`config.mk`:
```
export PLATFORM = ihp-sg13g2
export DESIGN_NAME = sensor_change_monitor_flat
export DESIGN_NICKNAME = d
export VERILOG_FILES = /design/src/rtl/scm_pkg.sv /design/src/rtl/sensor_change_monitor_if.sv /design/src/rtl/scm_event_fifo.sv /design/src/rtl/sensor_change_monitor.sv /design/src/flat_wrapper.sv
export SDC_FILE = /design/constraint.sdc
export NUM_CORES = 1
export LEC_CHECK = 0
export CAP_MARGIN = 0
export CORE_MARGIN = 20
export CORE_UTILIZATION = 40
export CTS_BUF_LIST = sg13g2_buf_4 sg13g2_buf_8 sg13g2_buf_16
export CTS_CLUSTER_DIAMETER = 150
export DETAILED_ROUTE_END_ITERATION = 7
export DONT_BUFFER_PORTS = 1
export HOLD_SLACK_MARGIN = 0.02
export REMOVE_ABC_BUFFERS = 1
export SYNTH_ARGS = -nofsm -noshare
export SYNTH_HDL_FRONTEND = slang
export SYNTH_SLANG_ARGS = --single-unit
```
`constraint.sdc`:
```
create_clock -name clk -period 8.4 [get_ports clk]
set_input_delay 1.68 -clock clk [delete_from_list [all_inputs] [get_ports clk]]
set_output_delay 1.68 -clock clk [all_outputs]
set_load 0.005 [all_outputs]
```
`src/rtl/scm_pkg.sv`:
```
// Shared types and helpers for the sensor change monitor.
// With SCM_TIMESTAMP_EN defined, event entries carry a 16-bit cycle timestamp.
package scm_pkg;

  localparam int TS_W      = 16;
  localparam int SCM_WIDTH = 8;

  function automatic int ch_w(input int num_ch);
    return (num_ch > 1) ? $clog2(num_ch) : 1;
  endfunction

  localparam int SCM_CH_W = ch_w(4);

  // Event layout for the default 4-channel, 8-bit build
  typedef struct packed {
    logic [SCM_CH_W-1:0]  ch;
    logic [SCM_WIDTH-1:0] delta;
    logic                 up;
`ifdef SCM_TIMESTAMP_EN
    logic [TS_W-1:0]      ts;
`endif
  } scm_evt_t;

endpackage

```
`src/rtl/sensor_change_monitor_if.sv`:
```
// Sample input and event output bundle of the sensor change monitor.
// evt_ts exists only when SCM_TIMESTAMP_EN is defined.
interface sensor_change_monitor_if #(
  parameter int WIDTH  = 8,
  parameter int NUM_CH = 4,
  parameter int DEPTH  = 4
);
  import scm_pkg::*;

  localparam int CW = ch_w(NUM_CH);

  logic                     in_valid;
  logic [WIDTH-1:0]         data_in;
  logic [CW-1:0]            ch_sel;
  logic [WIDTH-1:0]         thresh;
  logic                     evt_ready;
  logic                     clr_ovf;
  logic                     evt_valid;
  logic [CW-1:0]            evt_ch;
  logic [WIDTH-1:0]         evt_delta;
  logic                     evt_up;
  logic                     overflow;
  logic [$clog2(DEPTH):0]   level;
`ifdef SCM_TIMESTAMP_EN
  logic [TS_W-1:0]          evt_ts;
`endif

  modport master (
    output in_valid, data_in, ch_sel, thresh, evt_ready, clr_ovf,
`ifdef SCM_TIMESTAMP_EN
    input  evt_ts,
`endif
    input  evt_valid, evt_ch, evt_delta, evt_up, overflow, level
  );

  modport slave (
    input  in_valid, data_in, ch_sel, thresh, evt_ready, clr_ovf,
`ifdef SCM_TIMESTAMP_EN
    output evt_ts,
`endif
    output evt_valid, evt_ch, evt_delta, evt_up, overflow, level
  );

endinterface

```
`src/rtl/scm_event_fifo.sv`:
```
// Synchronous event FIFO; a push into a full FIFO is accepted only alongside a pop.
// The read port holds the last head entry while the FIFO is empty.
module scm_event_fifo #(
  parameter int DW    = 8,
  parameter int DEPTH = 4
) (
  input  logic                   clk,
  input  logic                   reset,
  input  logic                   push_i,
  input  logic                   pop_i,
  input  logic [DW-1:0]          wdata_i,
  output logic [DW-1:0]          rdata_o,
  output logic [$clog2(DEPTH):0] count_o,
  output logic                   full_o,
  output logic                   empty_o
);

  localparam int PW = $clog2(DEPTH);
  localparam logic [PW:0] FULL_CNT = (PW+1)'(DEPTH);

  logic [DW-1:0] mem_q [DEPTH];
  logic [DW-1:0] hold_q;
  logic [PW-1:0] rd_q, rd_d;
  logic [PW-1:0] wr_q, wr_d;
  logic [PW:0]   cnt_q, cnt_d;
  logic          push_ok, pop_ok;

  assign full_o  = (cnt_q == FULL_CNT);
  assign empty_o = (cnt_q == '0);
  assign pop_ok  = pop_i & ~empty_o;
  assign push_ok = push_i & (~full_o | pop_ok);
  assign count_o = cnt_q;
  assign rdata_o = empty_o ? hold_q : mem_q[rd_q];

  always_comb begin
    rd_d  = pop_ok  ? rd_q + 1'b1 : rd_q;
    wr_d  = push_ok ? wr_q + 1'b1 : wr_q;
    cnt_d = cnt_q;
    case ({push_ok, pop_ok})
      2'b10:   cnt_d = cnt_q + 1'b1;
      2'b01:   cnt_d = cnt_q - 1'b1;
      default: cnt_d = cnt_q;
    endcase
  end

  always_ff @(posedge clk or posedge reset) begin
    if (reset) begin
      for (int i = 0; i < DEPTH; i++) mem_q[i] <= '0;
      hold_q <= '0;
      rd_q   <= '0;
      wr_q   <= '0;
      cnt_q  <= '0;
    end else begin
      if (push_ok) mem_q[wr_q] <= wdata_i;
      if (!empty_o) hold_q <= mem_q[rd_q];
      rd_q  <= rd_d;
      wr_q  <= wr_d;
      cnt_q <= cnt_d;
    end
  end

endmodule

```
`src/rtl/sensor_change_monitor.sv`:
```
// Per-channel baseline tracker that queues an event when a sample moves past the threshold.
// SCM_TIMESTAMP_EN adds a free-running cycle counter whose value is stored with each event.
module sensor_change_monitor
  import scm_pkg::*;
#(
  parameter int WIDTH  = 8,
  parameter int NUM_CH = 4,
  parameter int DEPTH  = 4
) (
  input logic                     clk,
  input logic                     reset,
  sensor_change_monitor_if.slave  bus
);

  localparam int CW = ch_w(NUM_CH);

  typedef struct packed {
    logic [CW-1:0]    ch;
    logic [WIDTH-1:0] delta;
    logic             up;
`ifdef SCM_TIMESTAMP_EN
    logic [TS_W-1:0]  ts;
`endif
  } evt_t;

  logic             s1_valid_q;
  logic [WIDTH-1:0] s1_data_q;
  logic [CW-1:0]    s1_ch_q;
  logic [WIDTH-1:0] base_q [NUM_CH];
  logic [NUM_CH-1:0] primed_q;
  logic             ovf_q, ovf_d;

  logic [WIDTH-1:0] base_sel;
  logic [WIDTH-1:0] diff;
  logic             up;
  logic             evt_gen;
  logic             base_wr;
  logic             fifo_full, fifo_empty;
  evt_t             push_evt, head;
  logic [$bits(evt_t)-1:0] fifo_rdata;

`ifdef SCM_TIMESTAMP_EN
  logic [TS_W-1:0]  ts_q;
`endif

  // Larger minus smaller keeps the difference unsigned without wrap
  assign base_sel = base_q[s1_ch_q];
  assign up       = (s1_data_q > base_sel);
  assign diff     = up ? (s1_data_q - base_sel) : (base_sel - s1_data_q);
  assign evt_gen  = s1_valid_q & primed_q[s1_ch_q] & (diff > bus.thresh);
  assign base_wr  = s1_valid_q & (~primed_q[s1_ch_q] | evt_gen);

  always_comb begin
    push_evt       = '0;
    push_evt.ch    = s1_ch_q;
    push_evt.delta = diff;
    push_evt.up    = up;
`ifdef SCM_TIMESTAMP_EN
    push_evt.ts    = ts_q;
`endif
  end

  // A dropped push wins over a clear in the same cycle
  always_comb begin
    ovf_d = ovf_q;
    if (evt_gen && fifo_full && !bus.evt_ready) ovf_d = 1'b1;
    else if (bus.clr_ovf)                       ovf_d = 1'b0;
  end

  always_ff @(posedge clk or posedge reset) begin
    if (reset) begin
      s1_valid_q <= 1'b0;
      s1_data_q  <= '0;
      s1_ch_q    <= '0;
      for (int i = 0; i < NUM_CH; i++) base_q[i] <= '0;
      primed_q   <= '0;
      ovf_q      <= 1'b0;
    end else begin
      s1_valid_q <= bus.in_valid;
      if (bus.in_valid) begin
        s1_data_q <= bus.data_in;
        s1_ch_q   <= bus.ch_sel;
      end
      if (base_wr) begin
        base_q[s1_ch_q]   <= s1_data_q;
        primed_q[s1_ch_q] <= 1'b1;
      end
      ovf_q <= ovf_d;
    end
  end

`ifdef SCM_TIMESTAMP_EN
  always_ff @(posedge clk or posedge reset) begin
    if (reset) ts_q <= '0;
    else       ts_q <= ts_q + 1'b1;
  end
`endif

  scm_event_fifo #(
    .DW    ($bits(evt_t)),
    .DEPTH (DEPTH)
  ) u_fifo (
    .clk     (clk),
    .reset   (reset),
    .push_i  (evt_gen),
    .pop_i   (bus.evt_ready),
    .wdata_i (push_evt),
    .rdata_o (fifo_rdata),
    .count_o (bus.level),
    .full_o  (fifo_full),
    .empty_o (fifo_empty)
  );

  assign head          = evt_t'(fifo_rdata);
  assign bus.evt_valid = ~fifo_empty;
  assign bus.evt_ch    = head.ch;
  assign bus.evt_delta = head.delta;
  assign bus.evt_up    = head.up;
  assign bus.overflow  = ovf_q;
`ifdef SCM_TIMESTAMP_EN
  assign bus.evt_ts    = head.ts;
`endif

endmodule

```
`src/flat_wrapper.sv`:
```
// flat-port wrapper written by rule: the top's interface ports become plain ports
module sensor_change_monitor_flat import scm_pkg::*;
#(
  parameter int WIDTH  = 8,
  parameter int NUM_CH = 4,
  parameter int DEPTH  = 4
)
  (clk, reset, bus_in_valid, bus_data_in, bus_ch_sel, bus_thresh, bus_evt_ready, bus_clr_ovf, bus_evt_valid, bus_evt_ch, bus_evt_delta, bus_evt_up, bus_overflow, bus_level);
  sensor_change_monitor_if #(.WIDTH(WIDTH), .NUM_CH(NUM_CH), .DEPTH(DEPTH)) bus_i ();
  input logic clk;
  input logic reset;
  input wire logic [$bits(bus_i.in_valid)-1:0] bus_in_valid;
  input wire logic [$bits(bus_i.data_in)-1:0] bus_data_in;
  input wire logic [$bits(bus_i.ch_sel)-1:0] bus_ch_sel;
  input wire logic [$bits(bus_i.thresh)-1:0] bus_thresh;
  input wire logic [$bits(bus_i.evt_ready)-1:0] bus_evt_ready;
  input wire logic [$bits(bus_i.clr_ovf)-1:0] bus_clr_ovf;
  output wire logic [$bits(bus_i.evt_valid)-1:0] bus_evt_valid;
  output wire logic [$bits(bus_i.evt_ch)-1:0] bus_evt_ch;
  output wire logic [$bits(bus_i.evt_delta)-1:0] bus_evt_delta;
  output wire logic [$bits(bus_i.evt_up)-1:0] bus_evt_up;
  output wire logic [$bits(bus_i.overflow)-1:0] bus_overflow;
  output wire logic [$bits(bus_i.level)-1:0] bus_level;
  assign bus_i.in_valid = bus_in_valid;
  assign bus_i.data_in = bus_data_in;
  assign bus_i.ch_sel = bus_ch_sel;
  assign bus_i.thresh = bus_thresh;
  assign bus_i.evt_ready = bus_evt_ready;
  assign bus_i.clr_ovf = bus_clr_ovf;
  assign bus_evt_valid = bus_i.evt_valid;
  assign bus_evt_ch = bus_i.evt_ch;
  assign bus_evt_delta = bus_i.evt_delta;
  assign bus_evt_up = bus_i.evt_up;
  assign bus_overflow = bus_i.overflow;
  assign bus_level = bus_i.level;
  sensor_change_monitor #(.WIDTH(WIDTH), .NUM_CH(NUM_CH), .DEPTH(DEPTH)) u_core (.clk(clk), .reset(reset), .bus(bus_i));
endmodule
```
# Word-level counts from Yosys, hierarchy flattened
# Cells that the tools add are included.
[op_classes]
n_bitwise = 14
addsub = 6
n_lt_le_gt_ge = 9
reduce_logical = 9
mux = 21
n_eq_ne = 3
[op_table]
columns = ["op", "n"]
rows = [
  ["bitwise mux 44 bit", 1],
  ["2-to-1 mux 11 bit", 4],
  ["bitwise mux 32 bit", 1],
  ["2-to-1 mux 8 bit", 4],
  ["binary-select mux 11 bit (select 2 bit)", 1],
  ["demux 11 bit (select 2 bit)", 1],
  ["binary-select mux 8 bit (select 2 bit)", 1],
  ["demux 8 bit (select 2 bit)", 1],
  ["greater-than comparator 8 bit", 2],
  ["subtractor 8 bit", 2],
  [">= comparator 3 bit, second input constant", 3],
  ["inverter 2 -> 3 bit", 3],
  ["< comparator 3 x 1 -> 1 bit, second input constant", 2],
  ["case mux 3 bit (2 select lines)", 1],
  ["bitwise AND 1 bit", 5],
  ["logical AND 1 bit", 5],
  ["adder 2 x 1 -> 2 bit, second input constant", 2],
  ["2-to-1 mux 1 bit", 4],
  ["OR 4 bit", 1],
  ["nonzero test 2 bit", 2],
  ["adder 3 x 1 -> 3 bit, second input constant", 1],
  ["== test 3 bit, second input constant", 1],
  ["zero test 3 bit", 1],
  ["< comparator 2 x 3 -> 1 bit, second input constant", 1],
  ["other kinds (9)", 12],
]
[totals]
inputBits = 23
output_inout_bits = 16
elab_cells = 79
reg_bits = 110

# Depth between registers and ports, before layout
[logic_depth]
word_depth = 11
depth_mapped = 22
depth_no_buf = 14

# Hierarchy
# A second synthesis with hierarchy kept.
[unflattened]
hier_cells = 547
hier_area_um2 = 11125.8
[by_module_without_submodules]
columns = ["module", "instances", "seq_area_each_um2", "area_each_um2", "cells_each"]
rows = [
  ["sensor_change_monitor", 1, 2351.5, 6049.1, 368],
  ["scm_event_fifo", 1, 3037.3, 5076.7, 179],
]

# Worst setup path after synthesis
# OpenSTA, ideal clock, no wires.
[synth_timing]
path_kind = "input-to-reg"
from = "in bus_thresh[3]"
to = "reg u_core.u_fifo.mem_q[3] (netlist name)"
required_time_ns = 8.277
t_arrival_ns = 3.316
setup_ns = 0.123
n_path_buf = 3
stages = 15
slack_ns = 4.962
path_cell_list = "inv_1 -> nor4_1 -> nor3_1 -> nand4_1 -> o21ai_1 -> a22oi_1 -> a221oi_1 -> or4_1 -> a22oi_1 -> buf_4 -> nor2_2 -> buf_8 -> and4_2 -> buf_8 -> mux2_1"
[synth_via]
elab_chain_len = 3
[synth_lines]
columns = ["item", "line", "source"]
rows = [
  ["start, declared", "flat_wrapper.sv:15", "input wire logic [$bits(bus_i.thresh)-1:0] bus_thresh;"],
  ["greater-than comparator 8 bit", "sensor_change_monitor.sv:50", "assign evt_gen = s1_valid_q & primed_q[s1_ch_q] & (diff > bus.thresh);"],
  ["bitwise AND 1 bit", "sensor_change_monitor.sv:50", ""],
  ["bitwise AND 1 bit", "scm_event_fifo.sv:31", "assign push_ok = push_i & (~full_o | pop_ok);"],
  ["end signal, assigned by index", "scm_event_fifo.sv:54", "if (push_ok) mem_q[wr_q] <= wdata_i;"],
  ["end, declared", "scm_event_fifo.sv:21", "logic [DW-1:0] mem_q [DEPTH];"],
]
# Every way passes these cells.
# A chain may end at the register's enable or synchronous reset.

# Worst setup path in the final report
[layout_timing]
from = "reg u_core.s1_ch_q[1]"
to = "reg u_core.u_fifo.mem_q[33] (netlist name)"
[layout_via]
elab_chain_len = 9
elab_cells_between_ends = 15
cone_classes = "add/sub (2); order compare (2); mux (7); bitwise (4)"
[layout_lines]
columns = ["item", "line", "source"]
rows = [
  ["start, declared", "sensor_change_monitor.sv:28", "logic [CW-1:0] s1_ch_q;"],
  ["start signal, assigned", "sensor_change_monitor.sv:82", "s1_ch_q <= bus.ch_sel;"],
  ["inverter 2 -> 3 bit (not written as such)", "sensor_change_monitor.sv:47", "assign base_sel = base_q[s1_ch_q];"],
  ["binary-select mux 8 bit (select 2 bit)", "sensor_change_monitor.sv:47", ""],
  ["2-to-1 mux 8 bit (not written as such) (2 in series)", "sensor_change_monitor.sv:47", ""],
  ["subtractor 8 bit / greater-than comparator 8 bit (equally long branches)", "sensor_change_monitor.sv:49, sensor_change_monitor.sv:48", ""],
  ["2-to-1 mux 8 bit", "sensor_change_monitor.sv:49", "assign diff = up ? (s1_data_q - base_sel) : (base_sel - s1_data_q);"],
  ["greater-than comparator 8 bit", "sensor_change_monitor.sv:50", ""],
  ["bitwise AND 1 bit", "sensor_change_monitor.sv:50", ""],
  ["bitwise AND 1 bit", "scm_event_fifo.sv:31", ""],
]
# Parallel ways exist; a longest one is shown, timed or not. The select of a mux whose other input is x is not followed.

==> results_dict.tcl <==
set metrics [dict create \
    power_leakage_uw 0.9999 \
    start_util 0.4147 \
    grt_setup_unrepaired "false" \
    final_cell_mix "110 x dfrbpq_1, 94 x mux2_1, 39 x buf_1" \
    post-route-min-period_ps 4192 \
    fill_cells 1466 \
    ctsResizeCount 0 \
    max_freq_mhz 238.6 \
    synthTopCellsByArea "dfrbpq_1 50%, mux2_1 16%, mux4_1 7.1%" \
    dr.pass1.iters 4 \
    multi_input_area_mm2 0.004774 \
    setup_tns_ps 0 \
    worst_slew_pin_slew_ps 449.2 \
    hpwl_mm 12.85 \
    cts_buffers 17 \
    critPathBufInv 3 \
    vias 3867 \
    worst_ep_arrival_time_ps 4360 \
    ys_warn_count 1 \
    hp-class "reg -> reg" \
    stdcell_area_mm2 0.01136 \
    worstPathMaxFanout 8 \
    seq_area_mm2 0.005389 \
    grt_max_degree 21 \
    antenna_found_initial 0 \
    slew_violations 0 \
    place_area_mm2 0.01060 \
    die_y_um 204.4 \
    irDropWorstVdd_v 0.004069 \
    taps 0 \
    seq_area_frac_synth 0.4986 \
    crit_path_start_kind "register" \
    drtAntennaViolNets 0 \
    wl_per_cell_um 31.49 \
    hold_viol_final 0 \
    clk_pin_slew_ps 30 \
    finalPower_uw 2312 \
    outcome "finished, violations left" \
    clockBufferDepth 2 \
    io_pins 39 \
    vias_per_cell 7.228 \
    syn_inst 518 \
    dieWidth_um 204.4 \
    crit_top_cell "buf_1" \
    post-cts-setup-buffers 0 \
    powerDensity_mw_per_mm2 203.5 \
    worstSetupPathType "reg -> reg" \
    syn_area_per_cell_um2 20.87 \
    grt_pass1_vias 4101 \
    required_ps 8570 \
    insertion_delay_ps 300 \
    cts-root-buf "buf_8" \
    crit_chain "buf_1 > mux4_1 > xnor2_1 > nor4_2 > a21oi_2 > a221oi_1 > buf_1 > mux2_1 > xnor2_1 > a22oi_1 > a221oi_1 > or4_1 > a22oi_1 > nor2_2 > and4_1 > buf_1 > mux2_1" \
    design.die.area_mm2 0.04177 \
    crit_path_end_kind "register" \
    insertedDiodeCount 0 \
    cp_top_family "compound AO/OA/AOI/OAI gates" \
    fanout_violations 1 \
    clock_skew_ps 15.18 \
    min_period_over_period 0.4990 \
    synth_ff_type "dfrbpq_1" \
    max_cap_violations 0 \
    violations "fanout limit" \
    slew_headroom 0.8208 \
    synth_seq_cells 110 \
    yosysUniqueCellTypes 37 \
    setup_violations 0 \
    max_stage_delay_ps 400 \
    syn_area_mm2 0.01081 \
    drive_gt1_frac 0.04486 \
    grt_pass1_wl_mm 26.66 \
    final_common_cell "dfrbpq_1" \
    core_mm2 0.02606 \
    clock-sinks 110 \
    finish.utilization 0.4358 \
    totalWireLength_mm 16.85 \
    crit_slowest_cell "mux4_1" \
    synth.top_cell.area_share 0.4986 \
    syn_to_final_growth_pct 5.086 \
    grt_usage 0.05518 \
    htreeDepth 4 \
    rows 42 \
    synth.largest_area_cell "dfrbpq_1" \
    drt_iter0_drc 196 \
    port_buffers 0 \
    nets 558 \
    drc 0 \
    postCtsHoldBufs 0 \
    gp_congestion 0.4783 \
    cts_tree "done" \
    grt_overflow_total 0 \
]
-- cells in the mapped netlist, types with 2 or more instances --
master and n:
nand4_1 7, nor2_1 17, dfrbpq_1 110, nand3b_1 6
xnor2_1 22, or2_1 5, a221oi_1 8, buf_8 5
mux2_1 94, nor2b_1 4, inv_1 28, and4_2 2
buf_2 6, a21oi_1 19, nand2b_1 9, nand3_1 10
nand2_1 34, buf_1 20, or4_1 3, a22oi_1 6
nor4_1 6, a21o_1 12, nor3_1 10, buf_4 9
o21ai_1 25, and2_1 8, and4_1 4, mux4_1 20
-- registers in the layout, indices dropped and copies added, names as in the netlist --
name                   cells
u_core.u_fifo.mem_q       44
u_core.base_q             32
u_core.u_fifo.hold_q      11
u_core.s1_data_q           8
u_core.primed_q            4
u_core.u_fifo.count_o      3
u_core.s1_ch_q             2
u_core.u_fifo.rd_q         2
u_core.u_fifo.wr_q         2
u_core.bus.overflow        1
u_core.s1_valid_q          1
-- final cells by class --
cell class,instances,share of cell area
Multi-Input combinational cell,339,0.4203
Clock buffer,17,0.06597
Sequential cell,110,0.4744
Timing Repair Buffer,39,0.02492
Inverter,28,0.01342
Clock inverter,2,0.0009585
-- metrics by stage --
step / worst slack [ps] / hold WS, ps / std cells
3_5_place_dp: 4207 / 282.5 / 516
6_report: 4208 / 283.4 / 535
5_1_grt: 3892 / 304.8 / 535
3_3_place_gp: 4341 / 276.3 / 516
4_1_cts: 4200 / 286.1 / 535
2_1_floorplan: 4624 / 262.5 / 477
-- logic make-up after synthesis --
logic type / share of synthesized area
compound gates: 0.06914
xor+xnor: 0.03089
buf+inv: 0.05976
flops: 0.4986
mux: 0.2283
simple gates: 0.1133
-- path summary, 6_finish.rpt --
kind	start	slack, ps	depth (start not counted)	to
min in group asynchronous	reset	1550	1	u_core.s1_ch_q[1]
worst min register to register	u_core.primed_q[1]	280	1	u_core.primed_q[1]
worst max-delay path	u_core.s1_ch_q[1]	4210	17	u_core.u_fifo.mem_q[33]
worst max register to register	u_core.s1_ch_q[1]	4210	17	u_core.u_fifo.mem_q[33]
max in group asynchronous	reset	5640	6	u_core.u_fifo.mem_q[23]
worst min-delay path	u_core.primed_q[1]	280	1	u_core.primed_q[1]
-- per-layer routing --
layer	routed length (µm)	GRT usage	up-vias
Metal2	8715	0.1317	1800
Metal5	0	0	-
Metal3	7620	0.09102	74
Metal4	514	0.002641	0
Metal1	-	-	1993
-- power by group --
group	switching [µW]	internal (µW)
Sequential	80.7	1020
Clock	145	286
Combinational	377	404
Power figures use the tool's default switching activity.
